<file path="src/rtl/fp_pkg.sv">
// -----------------------------------------------------------------------------
// fp_pkg -- shared types and format helpers for the multi-cycle FP operators.
//
// Contents:
//   fp_format_e   supported IEEE-754 binary formats
//   roundmode_e   rounding modes (RISC-V frm encoding)
//   fflags_t      exception flags {NV, DZ, OF, UF, NX}
//   uround_res_t  unrounded result handed to fp_rnd: right-aligned
//                 {sign, exponent, fraction} plus {round, sticky}, the
//                 rounding mode to apply and any flags already decided
//   fp_width / exp_width / mant_width  per-format field widths
// -----------------------------------------------------------------------------
package fp_pkg;

    typedef enum logic [1:0] {
        FP16 = 2'd0,
        FP32 = 2'd1,
        FP64 = 2'd2
    } fp_format_e;

    typedef enum logic [2:0] {
        RNE = 3'b000,
        RTZ = 3'b001,
        RDN = 3'b010,
        RUP = 3'b011,
        RMM = 3'b100
    } roundmode_e;

    typedef struct packed {
        logic nv;
        logic dz;
        logic of;
        logic uf;
        logic nx;
    } fflags_t;

    // Sized for the widest format; narrower formats sit in the low bits.
    localparam int MAX_FP_WIDTH = 64;

    typedef struct packed {
        logic [MAX_FP_WIDTH-1:0] u_result;
        logic [1:0]              rs;
        roundmode_e              rnd;
        fflags_t                 flags;
    } uround_res_t;

    function automatic int fp_width(input fp_format_e fmt);
        case (fmt)
            FP16:    return 16;
            FP64:    return 64;
            default: return 32;
        endcase
    endfunction

    function automatic int exp_width(input fp_format_e fmt);
        case (fmt)
            FP16:    return 5;
            FP64:    return 11;
            default: return 8;
        endcase
    endfunction

    function automatic int mant_width(input fp_format_e fmt);
        case (fmt)
            FP16:    return 10;
            FP64:    return 52;
            default: return 23;
        endcase
    endfunction

endpackage

</file>
<file path="src/rtl/fp_sqrt.sv">
// -----------------------------------------------------------------------------
// fp_sqrt -- iterative radix-2 floating-point square root, one root bit per
// cycle, producing an unrounded result for fp_rnd (start/done responder).
//
// Ports:
//   clk_i          clock, rising edge
//   reset_i        synchronous active-high reset
//   a_i            radicand, captured on an accepted start
//   start_i        start pulse, accepted only while idle
//   rnd_i          rounding mode, captured with a_i
//   urnd_result_o  unrounded result; valid from done_o until the next start
//   done_o         one-cycle completion pulse
//   busy_o         high from the accepted start through the done_o cycle
// -----------------------------------------------------------------------------
module fp_sqrt
    import fp_pkg::*;
#(
    parameter fp_format_e FP_FORMAT = FP32,
    localparam int        FP_WIDTH  = fp_width(FP_FORMAT)
) (
    input  logic                clk_i,
    input  logic                reset_i,
    input  logic [FP_WIDTH-1:0] a_i,
    input  logic                start_i,
    input  roundmode_e          rnd_i,
    output uround_res_t         urnd_result_o,
    output logic                done_o,
    output logic                busy_o
);

    localparam int EW   = exp_width(FP_FORMAT);
    localparam int MW   = mant_width(FP_FORMAT);
    localparam int BIAS = (2 ** (EW - 1)) - 1;
    localparam int RADW = MW + 3;          // radicand, two integer bits
    localparam int QW   = MW + 2;          // hidden + fraction + round bit
    localparam int RW   = MW + 5;          // signed partial remainder
    localparam int EXW  = EW + 2;          // signed unbiased exponent
    localparam int CW   = $clog2(QW);
    localparam int LZW  = $clog2(MW + 1);

    typedef enum logic [1:0] {
        IDLE = 2'd0,
        PREP = 2'd1,
        ITER = 2'd2,
        DONE = 2'd3
    } state_e;

    state_e              state_q, state_d;
    logic [FP_WIDTH-1:0] a_q, a_d;
    roundmode_e          rnd_q, rnd_d;
    logic [RADW-1:0]     rad_q, rad_d;
    logic [QW-1:0]       root_q, root_d;
    logic [RW-1:0]       rem_q, rem_d;
    logic [CW-1:0]       cnt_q, cnt_d;
    logic [EW-1:0]       exp_q, exp_d;
    uround_res_t         res_q, res_d;

    // ---------------- operand classification and normalisation ----------------
    logic                  sign;
    logic [EW-1:0]         exp_f;
    logic [MW-1:0]         frac;
    logic                  is_nan, is_snan, is_zero, is_inf, is_sub;
    logic                  is_special, special_nv;
    logic [FP_WIDTH-1:0]   special_val;
    logic [LZW-1:0]        lz, lz_p1;
    logic                  lz_found;
    logic [MW:0]           sig;
    logic signed [EXW-1:0] e_unb, e_even, e_half;
    logic                  e_odd;
    logic [RADW-1:0]       rad_init;
    logic [EW-1:0]         exp_res;

    always_comb begin
        sign  = a_q[FP_WIDTH-1];
        exp_f = a_q[FP_WIDTH-2 -: EW];
        frac  = a_q[MW-1:0];

        is_nan  = (&exp_f) & (|frac);
        is_snan = is_nan & ~frac[MW-1];
        is_inf  = (&exp_f) & ~(|frac);
        is_zero = ~(|exp_f) & ~(|frac);
        is_sub  = ~(|exp_f) & (|frac);

        // NaNs and any negative non-zero operand collapse to the canonical
        // NaN; ±0 and +inf pass through unchanged.
        is_special  = is_nan | is_zero | is_inf | sign;
        special_nv  = is_snan | (sign & ~is_zero & ~is_nan);
        special_val = a_q;
        if (is_nan | (sign & ~is_zero)) begin
            special_val = {1'b0, {EW{1'b1}}, 1'b1, {(MW-1){1'b0}}};
        end

        lz       = '0;
        lz_found = 1'b0;
        for (int i = MW - 1; i >= 0; i--) begin
            if (!lz_found) begin
                if (frac[i]) begin
                    lz_found = 1'b1;
                end else begin
                    lz = lz + LZW'(1);
                end
            end
        end
        lz_p1 = lz + LZW'(1);

        // A subnormal 0.f*2^(1-bias) becomes 1.x*2^(1-bias-(lz+1)).
        if (is_sub) begin
            sig   = {1'b0, frac} << lz_p1;
            e_unb = -EXW'(BIAS) - EXW'(lz);
        end else begin
            sig   = {1'b1, frac};
            e_unb = EXW'(exp_f) - EXW'(BIAS);
        end

        // Make the exponent even so it halves exactly; the radicand then
        // lies in [1,4) and the root in [1,2).
        e_odd    = e_unb[0];
        e_even   = e_unb - {{(EXW-1){1'b0}}, e_odd};
        e_half   = e_even >>> 1;
        exp_res  = EW'(e_half + EXW'(BIAS));
        rad_init = {1'b0, sig, 1'b0} << e_odd;
    end

    // ---------------- one non-restoring recurrence step ----------------
    logic [RW-1:0] rem_sh, rem_step, rem_fix;
    logic [QW-1:0] root_step;

    always_comb begin
        rem_sh = (rem_q << 2) | RW'(rad_q[RADW-1 -: 2]);
        if (rem_q[RW-1]) begin
            rem_step = rem_sh + RW'({root_q, 2'b11});
        end else begin
            rem_step = rem_sh - RW'({root_q, 2'b01});
        end
        root_step = {root_q[QW-2:0], ~rem_step[RW-1]};
        // A negative final remainder is restored to get the true one for
        // the sticky bit.
        if (rem_step[RW-1]) begin
            rem_fix = rem_step + RW'({root_step, 1'b1});
        end else begin
            rem_fix = rem_step;
        end
    end

    // ---------------- control ----------------
    always_comb begin
        state_d = state_q;
        a_d     = a_q;
        rnd_d   = rnd_q;
        rad_d   = rad_q;
        root_d  = root_q;
        rem_d   = rem_q;
        cnt_d   = cnt_q;
        exp_d   = exp_q;
        res_d   = res_q;

        case (state_q)
            IDLE: begin
                if (start_i) begin
                    a_d     = a_i;
                    rnd_d   = rnd_i;
                    res_d   = '0;
                    state_d = PREP;
                end
            end
            PREP: begin
                if (is_special) begin
                    res_d                           = '0;
                    res_d.u_result[FP_WIDTH-1:0]    = special_val;
                    res_d.rnd                       = rnd_q;
                    res_d.flags.nv                  = special_nv;
                    state_d                         = DONE;
                end else begin
                    rad_d   = rad_init;
                    root_d  = '0;
                    rem_d   = '0;
                    cnt_d   = CW'(QW - 1);
                    exp_d   = exp_res;
                    state_d = ITER;
                end
            end
            ITER: begin
                rad_d  = rad_q << 2;
                root_d = root_step;
                rem_d  = rem_step;
                if (cnt_q == '0) begin
                    res_d                        = '0;
                    res_d.u_result[FP_WIDTH-1:0] = {1'b0, exp_q, root_step[QW-2:1]};
                    res_d.rs                     = {root_step[0], |rem_fix};
                    res_d.rnd                    = rnd_q;
                    state_d                      = DONE;
                end else begin
                    cnt_d = cnt_q - CW'(1);
                end
            end
            DONE: begin
                state_d = IDLE;
            end
            default: begin
                state_d = IDLE;
            end
        endcase
    end

    always_ff @(posedge clk_i) begin
        if (reset_i) begin
            state_q <= IDLE;
            a_q     <= '0;
            rnd_q   <= RNE;
            rad_q   <= '0;
            root_q  <= '0;
            rem_q   <= '0;
            cnt_q   <= '0;
            exp_q   <= '0;
            res_q   <= '0;
        end else begin
            state_q <= state_d;
            a_q     <= a_d;
            rnd_q   <= rnd_d;
            rad_q   <= rad_d;
            root_q  <= root_d;
            rem_q   <= rem_d;
            cnt_q   <= cnt_d;
            exp_q   <= exp_d;
            res_q   <= res_d;
        end
    end

    assign urnd_result_o = res_q;
    assign done_o        = (state_q == DONE);
    assign busy_o        = (state_q != IDLE);

endmodule

</file>
<file path="config.mk">
export PLATFORM = asap7
export DESIGN_NAME = fp_sqrt
export DESIGN_NICKNAME = d
export VERILOG_FILES = /design/src/rtl/fp_pkg.sv /design/src/rtl/fp_sqrt.sv
export SDC_FILE = /design/constraint.sdc
export NUM_CORES = 1
export LEC_CHECK = 0
export BUFFER_PORTS_ARGS = -buffer_cell BUFx2_ASAP7_75t_R
export CAP_MARGIN = 20
export CORE_MARGIN = 1
export CORE_UTILIZATION = 28
export CORNER = BC
export DETAILED_ROUTE_END_ITERATION = 8
export SYNTH_ARGS = -nofsm -noshare
export SYNTH_HDL_FRONTEND = slang
export SYNTH_SLANG_ARGS = --single-unit
</file>
<file path="constraint.sdc">
# times in ps, capacitances in fF
create_clock -name clk_i -period 1230 [get_ports clk_i]
set_clock_uncertainty 15 [all_clocks]
set_input_delay 123 -clock clk_i [delete_from_list [all_inputs] [get_ports clk_i]]
set_output_delay 123 -clock clk_i [all_outputs]
set_load 2 [all_outputs]
</file>
<file path="asap7_excerpts/config.mk">
# Some lines of asap7/config.mk
# A value set with ?= is a default, which the design's own settings replace.
export DONT_USE_CELLS          = *x1p*_ASAP7* *xp*_ASAP7*
export DONT_USE_CELLS          += SDF* ICG*
export MIN_ROUTING_LAYER       ?= M2
export MIN_CLK_ROUTING_LAYER   ?= M4
export MAX_ROUTING_LAYER       ?= M7
</file>
<file path="asap7_excerpts/tech.lef">
# Some lines of asap7/lef/asap7_tech_1x_201209.lef
LAYER M1
  TYPE ROUTING ;
  DIRECTION VERTICAL ;
  PITCH 0.036 ;
  WIDTH 0.018 ;
END M1
LAYER M2
  TYPE ROUTING ;
  DIRECTION HORIZONTAL ;
  WIDTH 0.018 ;
  PITCH 0.045 0.036 ;
END M2
LAYER M3
  TYPE ROUTING ;
  DIRECTION VERTICAL ;
  PITCH 0.036 ;
  WIDTH 0.018 ;
END M3
LAYER M4
  TYPE ROUTING ;
  DIRECTION HORIZONTAL ;
  PITCH 0.048 ;
  WIDTH 0.024 ;
END M4
LAYER M5
  TYPE ROUTING ;
  DIRECTION VERTICAL ;
  PITCH 0.048 ;
  WIDTH 0.024 ;
END M5
LAYER M6
  TYPE ROUTING ;
  DIRECTION HORIZONTAL ;
  PITCH 0.064 ;
  WIDTH 0.032 ;
END M6
LAYER M7
  TYPE ROUTING ;
  DIRECTION VERTICAL ;
  PITCH 0.064 ;
  WIDTH 0.032 ;
  TYPE ROUTING ;
  DIRECTION VERTICAL ;
END M7
# Some lines of asap7/lef/asap7sc7p5t_28_R_1x_220121a.lef
SITE asap7sc7p5t
  CLASS CORE ;
  SIZE 0.054 BY 0.270 ;
END asap7sc7p5t
</file>
<file path="asap7_excerpts/setRC.tcl">
# Some lines of asap7/setRC.tcl
# kohm/um and fF/um, for estimates until the routed wires are extracted.
set_layer_rc -layer M2 -resistance 4.62311E-02 -capacitance 1.84542E-01
set_layer_rc -layer M3 -resistance 3.63251E-02 -capacitance 1.53955E-01
set_layer_rc -layer M4 -resistance 2.03083E-02 -capacitance 1.89434E-01
set_layer_rc -layer M5 -resistance 1.93005E-02 -capacitance 1.71593E-01
set_layer_rc -layer M6 -resistance 1.18619E-02 -capacitance 1.76146E-01
set_layer_rc -layer M7 -resistance 1.25311E-02 -capacitance 1.47030E-01
set_wire_rc -signal -resistance 3.23151E-02 -capacitance 1.73323E-01
set_wire_rc -clock -resistance 5.13971E-02 -capacitance 1.44549E-01
</file>
<file path="asap7_excerpts/cells.lib">
/* Excerpt of the cell library that the flow read, with its values unchanged. It holds, for a
   selection of cell families, the type with the most instances after synthesis of the first run.
   Some cells of the worst setup path after synthesis of the first run are included. Delay tables
   are given for some arcs of that path. Where several tables fit an arc's edges, the slowest sets
   its delay; tables that set no delay on this path are left out. Units and nominal conditions, the
   same in each file, are given once. Other cells, attributes and tables are omitted. */
/* asap7/lib/NLDM/asap7sc7p5t_AO_RVT_FF_nldm_211120.lib.gz */
library (asap7sc7p5t_AO_RVT_FF_nldm_211120) {
  delay_model : table_lookup;
  capacitive_load_unit (1,ff);
  leakage_power_unit : "1pW";
  time_unit : "1ps";
  voltage_unit : "1V";
  input_threshold_pct_fall : 50;
  input_threshold_pct_rise : 50;
  nom_temperature : 0;
  nom_voltage : 0.77;
  output_threshold_pct_fall : 50;
  output_threshold_pct_rise : 50;
  slew_lower_threshold_pct_fall : 10;
  slew_lower_threshold_pct_rise : 10;
  slew_upper_threshold_pct_fall : 90;
  slew_upper_threshold_pct_rise : 90;
  operating_conditions (PVT_0P77V_0C) {
    process : 1;
    temperature : 0;
    voltage : 0.77;
  }
  lu_table_template (delay_template_7x7_x1) {
    variable_1 : input_net_transition;
    variable_2 : total_output_net_capacitance;
  }
  cell (AO211x2_ASAP7_75t_R) {
    area : 0.23328;
    pin (Y) {
      direction : output;
      function : "(A1 * A2) + (B) + (C)";
      timing () {
        related_pin : "A2";
        timing_sense : positive_unate;
        timing_type : combinational;
        cell_fall (delay_template_7x7_x1) {
          index_1 ("5, 10, 20, 40, 80, 160, 320");
          index_2 ("1.44, 2.88, 5.76, 11.52, 23.04, 46.08, 92.16");
          values ( \
            "17.1836, 19.6732, 23.7975, 31.0378, 44.6749, 71.4775, 124.951", \
            "18.2362, 20.7187, 24.8494, 32.1012, 45.7283, 72.5383, 126.01", \
            "19.9578, 22.4503, 26.5844, 33.8389, 47.4644, 74.2776, 127.749", \
            "22.4887, 25.0098, 29.222, 36.5509, 50.2295, 77.0393, 130.508", \
            "26.0136, 28.7152, 33.0863, 40.5527, 54.352, 81.2059, 134.709", \
            "30.7555, 33.6805, 38.3005, 45.9719, 59.8614, 86.7621, 140.369", \
            "37.0862, 40.354, 45.4583, 53.6408, 67.8725, 94.8085, 148.383" \
          );
        }
      }
    }
    pin (A1) {
      direction : input;
      capacitance : 0.99904;
    }
    pin (A2) {
      direction : input;
      capacitance : 0.946684;
    }
    pin (B) {
      direction : input;
      capacitance : 0.903784;
    }
    pin (C) {
      direction : input;
      capacitance : 0.944065;
    }
  }
  cell (AO21x1_ASAP7_75t_R) {
    area : 0.08748;
    leakage_power () {
      value : 82.0151;
    }
    pin (Y) {
      direction : output;
      function : "(A1 * A2) + (B)";
    }
    pin (A1) {
      direction : input;
      capacitance : 0.620008;
    }
    pin (A2) {
      direction : input;
      capacitance : 0.634173;
    }
    pin (B) {
      direction : input;
      capacitance : 0.634463;
    }
  }
}
/* asap7/lib/NLDM/asap7sc7p5t_INVBUF_RVT_FF_nldm_220122.lib.gz */
library (asap7sc7p5t_INVBUF_RVT_FF_nldm_211120) {
  cell (BUFx2_ASAP7_75t_R) {
    area : 0.0729;
    leakage_power () {
      value : 86.9786;
    }
    pin (Y) {
      direction : output;
      function : "A";
    }
    pin (A) {
      direction : input;
      capacitance : 0.577042;
    }
  }
}
/* asap7/lib/NLDM/asap7sc7p5t_OA_RVT_FF_nldm_211120.lib.gz */
library (asap7sc7p5t_OA_RVT_FF_nldm_211120) {
  lu_table_template (delay_template_7x7_x1) {
    variable_1 : input_net_transition;
    variable_2 : total_output_net_capacitance;
  }
  cell (OA211x2_ASAP7_75t_R) {
    area : 0.11664;
    leakage_power () {
      value : 109.87;
    }
    pin (Y) {
      direction : output;
      function : "(A1 * B * C) + (A2 * B * C)";
      timing () {
        related_pin : "B";
        timing_sense : positive_unate;
        timing_type : combinational;
        when : "(A1 * A2 * C)";
        cell_fall (delay_template_7x7_x1) {
          index_1 ("5, 10, 20, 40, 80, 160, 320");
          index_2 ("1.44, 2.88, 5.76, 11.52, 23.04, 46.08, 92.16");
          values ( \
            "25.5709, 28.4498, 33.0229, 40.6906, 54.6497, 81.6411, 135.344", \
            "27.1545, 30.0301, 34.6137, 42.2793, 56.2518, 83.2508, 136.919", \
            "30.2822, 33.1619, 37.7473, 45.4664, 59.4371, 86.4662, 140.152", \
            "37.2423, 40.0897, 44.6696, 52.339, 66.1468, 93.1346, 146.809", \
            "48.6831, 51.7503, 56.5542, 64.3494, 78.3568, 105.297, 158.872", \
            "65.2794, 68.6959, 73.9071, 82.1731, 96.3258, 123.216, 176.919", \
            "90.0987, 93.9446, 99.7867, 108.586, 123.282, 150.49, 204.032" \
          );
        }
      }
    }
    pin (A1) {
      direction : input;
      capacitance : 0.541166;
    }
    pin (A2) {
      direction : input;
      capacitance : 0.570419;
    }
    pin (B) {
      direction : input;
      capacitance : 0.437017;
    }
    pin (C) {
      direction : input;
      capacitance : 0.447261;
    }
  }
}
/* asap7/lib/NLDM/asap7sc7p5t_SIMPLE_RVT_FF_nldm_211120.lib.gz */
library (asap7sc7p5t_SIMPLE_RVT_FF_nldm_250407) {
  lu_table_template (delay_template_7x7) {
    variable_1 : input_net_transition;
    variable_2 : total_output_net_capacitance;
  }
  cell (XNOR2x2_ASAP7_75t_R) {
    area : 0.16038;
    cell_leakage_power : 154.365;
    leakage_power () {
      value : 154.365;
    }
    pin (Y) {
      direction : output;
      function : "(A * B) + (!A * !B)";
    }
    pin (A) {
      direction : input;
      capacitance : 1.08224;
    }
    pin (B) {
      direction : input;
      capacitance : 1.01434;
    }
  }
  cell (XOR2x1_ASAP7_75t_R) {
    area : 0.17496;
    pin (Y) {
      direction : output;
      function : "(A * !B) + (!A * B)";
      timing () {
        related_pin : "B";
        timing_sense : positive_unate;
        timing_type : combinational;
        when : "!A";
        cell_rise (delay_template_7x7) {
          index_1 ("5, 10, 20, 40, 80, 160, 320");
          index_2 ("0.72, 1.44, 2.88, 5.76, 11.52, 23.04, 46.08");
          values ( \
            "13.5361, 15.4472, 19.0917, 26.2504, 40.6037, 69.5612, 127.712", \
            "14.7802, 16.7074, 20.405, 27.6365, 42.0622, 71.0351, 129.199", \
            "16.7028, 18.7044, 22.4823, 29.8136, 44.35, 73.3321, 131.508", \
            "19.6192, 21.6052, 25.3571, 32.6195, 47.2167, 76.296, 134.495", \
            "23.1533, 25.1838, 28.9922, 36.3612, 50.9229, 79.979, 138.151", \
            "27.1938, 29.3605, 33.2226, 40.5655, 55.1547, 84.2642, 142.304", \
            "30.8121, 33.2252, 37.2909, 44.6582, 59.1192, 88.2211, 146.419" \
          );
        }
      }
    }
    pin (A) {
      direction : input;
      capacitance : 1.70045;
    }
    pin (B) {
      direction : input;
      capacitance : 1.69692;
    }
  }
}
/* asap7/lib/NLDM/asap7sc7p5t_SEQ_RVT_FF_nldm_220123.lib */
library (asap7sc7p5t_SEQ_RVT_FF_nldm_220123) {
  cell (DFFHQNx1_ASAP7_75t_R) {
    area : 0.2916;
    leakage_power () {
      value : 150.698;
    }
    pin (QN) {
      direction : output;
      function : "IQN";
    }
    pin (CLK) {
      direction : input;
      capacitance : 0.52201;
    }
    pin (D) {
      direction : input;
      capacitance : 0.62135;
    }
    ff (IQN,IQNN) {
      clocked_on : "CLK";
      next_state : "!D";
    }
  }
}
</file>
* Use of the excerpt's cells after synthesis of the first run
** Instances and area
- DFFHQNx1 :: count 165, total area 48.114 um^2
- BUFx2 :: count 163, total area 11.883 um^2
- OA211x2 :: count 145, total area 16.913 um^2
- AO21x1 :: count 134, total area 11.722 um^2
- XNOR2x2 :: count 119, total area 19.085 um^2
- AO211x2 :: count 8, total area 1.866 um^2
- XOR2x1 :: count 2, total area 0.350 um^2
- types not in the excerpt (40) :: count 1044, total area 108.111 um^2
- total :: count 1780, total area 218.044 um^2

* Slew, load and delay along the worst setup path after synthesis of the first run
Ideal clock, no wire load.
** Launch
- Path type :: flip-flop to flip-flop
- Clock arrival at the launching flip-flop :: 0.0 ps
** Arc by arc
- DFFHQNx1 :: pins CLK to QN, edge in and out rise to rise, slew at the input 0.0 ps, fanout 5, load capacitance 4.38 fF, cell delay 45.7 ps
- BUFx6f :: pins A to Y, edge in and out rise to rise, slew at the input 34.3 ps, fanout 10, load capacitance 11.12 fF, cell delay 22.3 ps
- XOR2x1 :: pins B to Y, edge in and out rise to rise, slew at the input 15.2 ps, fanout 2, load capacitance 1.61 fF, cell delay 18.2 ps
- INVx1 :: pins A to Y, edge in and out rise to fall, slew at the input 17.9 ps, fanout 1, load capacitance 2.24 fF, cell delay 11.9 ps
- FAx1 :: pins B to CON, edge in and out fall to rise, slew at the input 15.0 ps, fanout 3, load capacitance 2.16 fF, cell delay 25.5 ps
- OR2x2 :: pins B to Y, edge in and out rise to rise, slew at the input 40.5 ps, fanout 2, load capacitance 1.21 fF, cell delay 21.4 ps
- AND4x1 :: pins D to Y, edge in and out rise to rise, slew at the input 8.2 ps, fanout 2, load capacitance 1.85 fF, cell delay 26.2 ps
- AO211x2 :: pins B to Y, edge in and out rise to rise, slew at the input 17.1 ps, fanout 3, load capacitance 1.73 fF, cell delay 21.5 ps
- OA211x2 :: pins A1 to Y, edge in and out rise to rise, slew at the input 10.4 ps, fanout 4, load capacitance 3.04 fF, cell delay 24.0 ps
- OA21x2 :: pins A1 to Y, edge in and out rise to rise, slew at the input 15.2 ps, fanout 4, load capacitance 3.40 fF, cell delay 22.0 ps
- OA211x2 :: pins A1 to Y, edge in and out rise to rise, slew at the input 14.6 ps, fanout 1, load capacitance 0.51 fF, cell delay 20.2 ps
- OR5x1 :: pins D to Y, edge in and out rise to rise, slew at the input 7.4 ps, fanout 2, load capacitance 1.30 fF, cell delay 17.0 ps
- BUFx3 :: pins A to Y, edge in and out rise to rise, slew at the input 11.5 ps, fanout 10, load capacitance 8.48 fF, cell delay 20.6 ps
- AOI21x1 :: pins A1 to Y, edge in and out rise to fall, slew at the input 20.0 ps, fanout 1, load capacitance 0.63 fF, cell delay 9.3 ps
- AO21x1 :: pins A2 to Y, edge in and out fall to fall, slew at the input 11.3 ps, fanout 5, load capacitance 4.05 fF, cell delay 24.0 ps
- OR4x1 :: pins C to Y, edge in and out fall to fall, slew at the input 22.8 ps, fanout 1, load capacitance 0.95 fF, cell delay 29.0 ps
- AO211x2 :: pins A2 to Y, edge in and out fall to fall, slew at the input 11.2 ps, fanout 1, load capacitance 0.43 fF, cell delay 16.7 ps
- OA211x2 :: pins B to Y, edge in and out fall to fall, slew at the input 5.4 ps, fanout 2, load capacitance 1.57 fF, cell delay 26.0 ps
- OA33x2 :: pins B3 to Y, edge in and out fall to fall, slew at the input 11.6 ps, fanout 1, load capacitance 0.56 fF, cell delay 24.6 ps
- OR5x1 :: pins E to Y, edge in and out fall to fall, slew at the input 9.7 ps, fanout 1, load capacitance 0.63 fF, cell delay 31.9 ps
- AO21x1 :: pins A2 to Y, edge in and out fall to fall, slew at the input 10.9 ps, fanout 1, load capacitance 0.53 fF, cell delay 14.6 ps
- AO221x1 :: pins C to Y, edge in and out fall to fall, slew at the input 6.6 ps, fanout 1, load capacitance 0.51 fF, cell delay 20.6 ps
- AO33x2 :: pins B2 to Y, edge in and out fall to fall, slew at the input 7.8 ps, fanout 1, load capacitance 0.62 fF, cell delay 27.4 ps
** End of the path
- Arrival time :: 520.4 ps
- Required time :: 1204.9 ps
- Slack :: 684.5 ps

==> flow_summary_export.csv, run 1 <==
group,metric,value,unit
run_status,outcome,"finished, final reports clean",
global_route,grt_start_max_net_pins,79,
setup_path,cpMaxStageDelayCell,"DFFHQNx2",
final_layout,layout_commonest_cell,"DFFHQNx1",
clocking,cts_buffers,17,
timing,finalCritPeriodShare,0.580,
setup_path,required,1273,ps
clocking,clock-sinks,165,
routing,viasPerCell,8.04,
logic_synthesis,synthDistinctLibCells,47,
timing,timing.final.ws_setup,516,ps
final_layout,area_growth,4.55,%
setup_path,max_stage_delay,102,ps
logic_synthesis,ys_warn_count,1,
setup_path,endpoint_kind,"flip-flop",
routing,wl_m2,2140,um
routing,route.vias.total,16200,
global_route,overflow,0,
logic_synthesis,syn_inst,1780,
clocking,cts_max_level,4,
floorplanning,core_area,775,sq um
timing,report.final.setup_viol,0,
logic_synthesis,ys_async_sr_fraction,0,
timing,worst_slew_pin_slew,218,ps
clocking,cts_tree,"done",
clocking,clock_latency,66,ps
final_layout,diodes,0,
routing,route.m4.wl,396,um
global_route,grt_usage,0.0698,
placed_design,port_buffers,77,
logic_synthesis,syn_area_per_cell,0.122,sq um
final_layout,multiInputGateArea,151,sq um
clocking,post-cts-setup-buffers,0,
final_layout,fillerInstances,3449,
global_route,grt_pass1_vias,14600,
floorplanning,start_util,0.281,
setup_path,path_class,"flip-flop to flip-flop",
placed_design,dp_slack,542,ps
final_layout,drive_above_1_share,0.439,
setup_path,rrSetupSlack,516,ps
placed_design,place_hpwl,3880,um
clocking,cts_resized,0,
routing,wl_per_cell,2.61,um
routing,drc,0,
floorplanning,die_y,29.9,um
setup_path,critPathMaxFanout,54,
logic_synthesis,ys.flop_type,"DFFHQNx1",
timing,hold_viol,0,
setup_path,cp_cell_sequence,"BUFx3, OR3x1, OA211x2, OA22x2, OR4x1, OA211x2, OA211x2, OR5x1, OA21x2, AND3x2, AO31x2, AO21x1, AO21x1, XOR2x2, OR4x1, OR4x1, AO221x1, AO33x2",
timing,finalMaxSlewViolations,0,
setup_path,arrival,757,ps
routing,drt_wl_total,5240,um
worst_hold_path,hold_class,"flip-flop to flip-flop",
final_layout,layout_common_cells,"DFFHQNx1, OA211x2, AO21x1",
clocking,path_clk_slew,12,ps
floorplanning,die_w,29.9,um
logic_synthesis,seq_area_frac_synth,0.221,
placed_design,place_congestion,0.600,
timing,fmax,1.40,GHz
routing,final_antenna_net_count,0,
clocking,cts_root_buf,"BUFx8",
setup_path,cp-start-kind,"flip-flop",
floorplanning,dieArea,894,sq um
logic_synthesis,ys_seq_elements,165,
global_route,grt_pass1_wl,7950,um
clocking,hold_buffers,0,
timing,rsz0062_at_grt,"false",
timing,min_period,714,ps
floorplanning,rows,103,
logic_synthesis,netlist_area,218,sq um
flow_run,cap_viol_max_count,0,
timing,hold_slack,19.1,ps
final_layout,seq_area,48.1,sq um
routing,dr_wl_m3,2580,um
floorplanning,boundaryPins,114,
final_layout,nNetsFinal,1777,
routing,drt_iter0_drc,474,
clocking,cts_buffer_depth,2,
timing,relSlewSlack,0.320,
routing,drt-pass1-iter-count,6,
timing,finalSetupTns,0,ps
-- sequential cells by signal (all words and copies together), names as in the netlist --
name and count:
exp_q 8, root_q 25, urnd_result_o 38, state_q 2, cnt_q 5, a_q 32, rem_q 27, rnd_q 3
rad_q 25
-- kinds of logic (layout without fill, tap and decap cells) --
logic type | count (synthesis) | count (layout) | synth area share
XOR/XNOR | 170 | 170 | 0.125
flip-flops | 165 | 165 | 0.221
adder cells (fa/ha/maj) | 22 | 22 | 0.0136
other | 1 | 36 | 0.000201
AO/OA/AOI/OAI | 592 | 592 | 0.326
AND/OR/NAND/NOR | 536 | 536 | 0.228
buffers and inverters | 294 | 230 | 0.0865
-- final cells by class --
cell class / instances / share of cell area
Clock buffer: 20 / 0.0256
Clock inverter: 12 / 0.0113
Inverter: 114 / 0.0220
Multi-Input combinational cell: 1320 / 0.663
Sequential cell: 165 / 0.211
Tap cell: 258 / 0.0330
Tie cell: 36 / 0.00691
Timing Repair Buffer: 84 / 0.0273
-- per-stage QoR --
step           instances  cell area, sq um  utilization
6_report            2009               228        0.294
3_5_place_dp        1977               220        0.283
5_1_grt             2009               228        0.294
4_1_cts             2009               228        0.294
3_3_place_gp        1977               220        0.283
2_1_floorplan       1815               220            -
-- critical path, delay by kind of cell, from the launching register on --
| kind | cells | cell delay (ps) |
|---|---|---|
| AOI/OAI and AO/OA | 10 | 243 |
| and+or+nand+nor | 6 | 196 |
| DFF | 1 | 102 |
| buffers and inverters | 1 | 68 |
| xor gates and xnor gates | 1 | 19 |
-- worst paths after layout --
| check | start | to | cells past startpoint |
|---|---|---|---|
| hold reg to reg | rnd_q[1]$_SDFFE_PP0P_ | urnd_result_o[6]$_SDFFE_PP0P_ | 1 |
| setup reg to reg | rem_q[27]$_SDFFE_PP0P_ | urnd_result_o[8]$_SDFFE_PP0P_ | 18 |
| setup / recovery | rem_q[27]$_SDFFE_PP0P_ | urnd_result_o[8]$_SDFFE_PP0P_ | 18 |
| hold / removal | rnd_q[1]$_SDFFE_PP0P_ | urnd_result_o[6]$_SDFFE_PP0P_ | 1 |
-- cell usage after synthesis (all sizes together) (30+ instances only) --
master | n | area, sq um
DFFHQN | 165 | 48.1
INV | 114 | 5.00
OA22 | 40 | 5.83
XOR2 | 49 | 7.89
OR2 | 57 | 4.99
AOI211 | 30 | 5.25
XNOR2 | 121 | 19.4
OAI22 | 38 | 5.54
AND2 | 108 | 9.45
OR3 | 85 | 7.44
OA21 | 86 | 8.78
AND3 | 47 | 4.13
AO21 | 134 | 11.7
OA211 | 145 | 16.9
BUF | 180 | 13.9
NAND2 | 111 | 9.71
NOR2 | 62 | 5.42
-- routing by layer --
layer,up-vias,global-route usage,share of wire
M1,6175,-,-
M2,9010,0.163,0.41
M3,841,0.142,0.49
M4,132,0.0188,0.076
M5,2,0.0151,0.021
M6,0,0,0.00019
M7,-,0,0
Power of run 1 is not shown: default switching activity piles up to over one toggle a cycle in this logic, so the estimate is an artifact.
==> run 2, diff against run 1 <==
Clock period 1230 ps to 685 ps, I/O delays scaled along.
==> run 2 against run 1 <==
- register-to-register slack worse by 420 ps
- maximum frequency up 22%
- critical path depth is the same
- sequential cell count unchanged
==> flow_summary_export.csv, run 2 (same netlist as run 1, synthesis figures left out) <==
group,metric,value,unit
run_status,outcome,"finished, final reports clean",
routing,drc,0,
global_route,grt_pass1_vias,14600,
clocking,cts_buffer_depth,2,
clocking,cts_buffers,17,
placed_design,place_congestion,0.593,
floorplanning,rows,103,
timing,relSlewSlack,0.382,
setup_path,critPathMaxFanout,55,
setup_path,cpMaxStageDelayCell,"OR5x1",
worst_hold_path,hold_class,"input pin to flip-flop",
final_layout,nNetsFinal,1782,
routing,drt_iter0_drc,472,
final_layout,area_growth,5.36,%
timing,finalMaxSlewViolations,0,
setup_path,arrival,628,ps
floorplanning,boundaryPins,114,
global_route,overflow,0,
final_layout,largest_reg_flops,38,
clocking,cts_root_buf,"BUFx8",
clocking,post-cts-setup-buffers,0,
placed_design,port_buffers,77,
floorplanning,core_area,775,sq um
setup_path,cp-start-kind,"flip-flop",
routing,route.vias.total,16300,
timing,finalSetupTns,0,ps
placed_design,place_hpwl,3930,um
routing,drt_wl_total,5320,um
routing,drt-pass1-iter-count,4,
clocking,cts_tree,"done",
setup_path,cp_cell_sequence,"BUFx6f, OR3x1, OA211x2, OA22x2, OR4x1, OA211x2, OA211x2, OR5x1, OA21x2, AND3x2, AO31x2, AO21x1, AO21x1, XOR2x2, OR4x1, OR4x1, AO221x1, AO33x2",
setup_path,crit_buf_inv,1,
global_route,grt_start_max_net_pins,99,
floorplanning,dieArea,894,sq um
setup_path,required,728,ps
setup_path,path_class,"flip-flop to flip-flop",
floorplanning,die_w,29.9,um
clocking,clock-sinks,165,
timing,fmax,1.71,GHz
routing,wl_per_cell,2.64,um
timing,rsz0062_at_grt,"false",
flow_run,cap_viol_max_count,0,
clocking,hold_buffers,0,
final_layout,drive_above_1_share,0.441,
final_layout,layout_common_cells,"DFFHQNx1, OA211x2, AO21x1",
routing,final_antenna_net_count,0,
floorplanning,start_util,0.281,
floorplanning,die_y,29.9,um
final_layout,layout_commonest_cell,"DFFHQNx1",
final_layout,diodes,0,
timing,hold_viol,0,
clocking,path_clk_slew,13,ps
timing,min_period,585,ps
clocking,cts_max_level,4,
global_route,grt_pass1_wl,7970,um
global_route,grt_usage,0.0701,
routing,viasPerCell,8.12,
timing,report.final.setup_viol,0,
setup_path,max_stage_delay,64,ps
clocking,clock_latency,65,ps
setup_path,crit_family,"compound AO/OA/AOI/OAI gates",
timing,worst_slew_pin_slew,198,ps
timing,finalCritPeriodShare,0.855,
setup_path,endpoint_kind,"flip-flop",
clocking,cts_resized,0,
run 2: cell count changes in the layout (fill, tap and decap cells not counted):
cell / before / now
BUFx6f: 0 / 1
INVx3: 1 / 0
BUFx3: 7 / 9
CKINVDCx8: 0 / 3
CKINVDCx6p67: 1 / 2
CKINVDCx5p33: 3 / 1
BUFx4f: 0 / 1
BUFx2: 78 / 77
BUFx24: 0 / 2
CKINVDCx9p33: 1 / 0
BUFx16f: 16 / 18
INVx8: 3 / 1
run 2: final cells by class:
class	count	area, sq um
repair buffers	89	7.19
tie cells	36	1.57
clock inverters	10	2.46
inverters	114	5.02
well taps	258	7.52
clock buffers	22	6.77
flip-flops and latches	165	48.1
multi-input cells	1320	151
fillers	3457	545
run 2: final timing paths:
| check | start | endpoint | slack [ps] | cells after the start |
|---|---|---|---|---|
| min reg2reg | rnd_q[1]$_SDFFE_PP0P_ | urnd_result_o[6]$_SDFFE_PP0P_ | 19 | 1 |
| min | a_i[9] | a_q[9]$_SDFFE_PP0P_ | 8 | 2 |
| max reg2reg | rem_q[27]$_SDFFE_PP0P_ | urnd_result_o[8]$_SDFFE_PP0P_ | 100 | 18 |
| max | rem_q[27]$_SDFFE_PP0P_ | urnd_result_o[8]$_SDFFE_PP0P_ | 100 | 18 |
run 2: metrics by stage:
step                setup WS, ps  cells  hold slack (ps)   util  instance area [sq um]
floorplan                    139   1815             19.4      -                    220
global placement             108   1980             20.3  0.284                    220
detailed placement           104   1980             20.5  0.284                    220
CTS                          109   2012             1.20  0.296                    229
global route                88.6   2014             2.89  0.296                    230
finish                      99.6   2014             7.55  0.296                    230
run 2: layer usage:
| layer | vias to the layer above | track usage | wire length (um) |
|---|---|---|---|
| M4 | 117 | 0.0172 | 404 |
| M6 | 0 | 0 | 0 |
| M2 | 9174 | 0.166 | 2170 |
| M3 | 864 | 0.142 | 2630 |
| M5 | 4 | 0.0148 | 115 |
| M1 | 6186 | - | - |
| M7 | - | 0 | 0 |
Power of run 2 is left out for the same reason.
==> run 3, diff against run 2 <==
Settings changed: PLACE_DENSITY set to 0.41.
==> run 3 against run 2 <==
- via count shrank 1.0%
- wire length grew 10%
- final cell count grew 1.5%
- first-iteration DRC count shrank 22%
- critical path depth grew 2
- utilization grew 0.28 points
- worst hold slack lost 0.11 ps
- critical endpoint unchanged
- largest cell class unchanged
==> flow_summary_export.csv, run 3 (same netlist as run 1, synthesis figures left out) <==
group,metric,value,unit
global_route,overflow,0,
worst_hold_path,hold_class,"input pin to flip-flop",
floorplanning,core_area,775,sq um
global_route,grt_pass1_vias,14700,
routing,drt-pass1-iter-count,4,
global_route,grt_start_max_net_pins,59,
routing,route.vias.total,16200,
floorplanning,start_util,0.281,
routing,wl_per_cell,2.87,um
final_layout,diodes,0,
timing,relSlewSlack,0.357,
floorplanning,die_y,29.9,um
clocking,path_clk_slew,13,ps
floorplanning,rows,103,
global_route,grt_pass1_wl,8640,um
clocking,cts_buffer_depth,2,
clocking,cts_tree,"done",
setup_path,arrival,644,ps
clocking,clock_latency,69,ps
placed_design,port_buffers,77,
clocking,cts_root_buf,"BUFx8",
routing,top_layer,"M5",
final_layout,design_area,232,sq um
final_layout,layout_common_cells,"DFFHQNx1, OA211x2, AO21x1",
final_layout,drive_above_1_share,0.450,
timing,min_period,600,ps
timing,worst_slew_pin_slew,206,ps
timing,fmax,1.67,GHz
setup_path,critPathMaxFanout,22,
flow_run,cap_viol_max_count,0,
routing,drt_wl_total,5860,um
final_layout,nNetsFinal,1813,
final_layout,layout_commonest_cell,"DFFHQNx1",
routing,route.m4.wl,233,um
routing,drc,0,
placed_design,place_hpwl,4290,um
placed_design,place_area,220,sq um
run_status,outcome,"finished, final reports clean",
final_layout,area_growth,6.37,%
global_route,grt_usage,0.0779,
timing,hold_viol,0,
floorplanning,boundaryPins,114,
timing,rsz0062_at_grt,"false",
setup_path,cp-start-kind,"flip-flop",
setup_path,required,729,ps
routing,wl_m2,2500,um
placed_design,place_congestion,0.565,
clocking,clock-sinks,165,
timing,report.final.setup_viol,0,
setup_path,endpoint_kind,"flip-flop",
final_layout,largest_reg_flops,38,
timing,finalCritPeriodShare,0.876,
clocking,cts_max_level,4,
routing,dr_wl_m3,3020,um
floorplanning,dieArea,894,sq um
setup_path,path_class,"flip-flop to flip-flop",
timing,finalSetupTns,0,ps
routing,final_antenna_net_count,0,
clocking,cts_buffers,17,
floorplanning,die_w,29.9,um
timing,finalMaxSlewViolations,0,
routing,drt_iter0_drc,370,
clocking,post-cts-setup-buffers,0,
routing,viasPerCell,7.91,
[run 3: cell types whose count changed in the layout (fill, tap and decap cells not counted), sizes merged]
cell and change:
CKINVDC +3, BUF +28
[run 3: timing repair]
action	in CTS	in global routing
resized for setup	0	0
hold endpoints to repair	28	0
hold buffers	28	0
[run 3: metal layers]
metal	vias up	GRT usage
M7	-	0
M6	0	0
M5	0	0.0150
M4	110	0.0154
M3	541	0.167
M2	9277	0.178
M1	6249	-
[run 3: worst paths after layout]
check / start / endpoint / slack, ps / cells past startpoint
hold / removal: a_i[18] / a_q[18]$_SDFFE_PP0P_ / 7 / 2
hold reg to reg: urnd_result_o[7]$_SDFFE_PP0P_ / urnd_result_o[7]$_SDFFE_PP0P_ / 21 / 1
setup / recovery: rem_q[27]$_SDFFE_PP0P_ / urnd_result_o[8]$_SDFFE_PP0P_ / 85 / 20
setup reg to reg: rem_q[27]$_SDFFE_PP0P_ / urnd_result_o[8]$_SDFFE_PP0P_ / 85 / 20
[run 3: metrics by stage]
stage	util	worst slack (ps)	hold WS (ps)	cells
after floorplan	-	139	19.4	1815
after global placement	0.284	81.5	20.5	1985
after detailed placement	0.284	79.6	21.0	1985
after CTS	0.299	85.9	3.57	2045
after global routing	0.299	68.2	1.21	2045
final	0.299	85.0	7.44	2045
[run 3: cell type report]
cell class              count  area [sq um]
flip-flops and latches    165          48.1
clock inverters            13          3.60
inverters                 114          5.02
well taps                 258          7.52
tie cells                  36          1.57
repair buffers            120          9.03
multi-input cells        1320           151
clock buffers              19          5.98
fillers                  3590           543
[run 3: critical path: stages, from the launching register on]
cell,delay [ps]
DFFHQNx3,76
XOR2x1,31
INVx1,15
FAx1,24
AND2x2,22
MAJx2,23
AO211x2,19
OA211x2,28
OA21x2,25
OA211x2,23
OR5x1,61
OA21x2,28
AND3x2,19
AO31x2,20
AO21x1,19
AO21x1,20
XOR2x2,20
OR4x1,26
OR4x1,26
AO221x1,22
AO33x2,28
Power of run 3 is left out for the same reason.
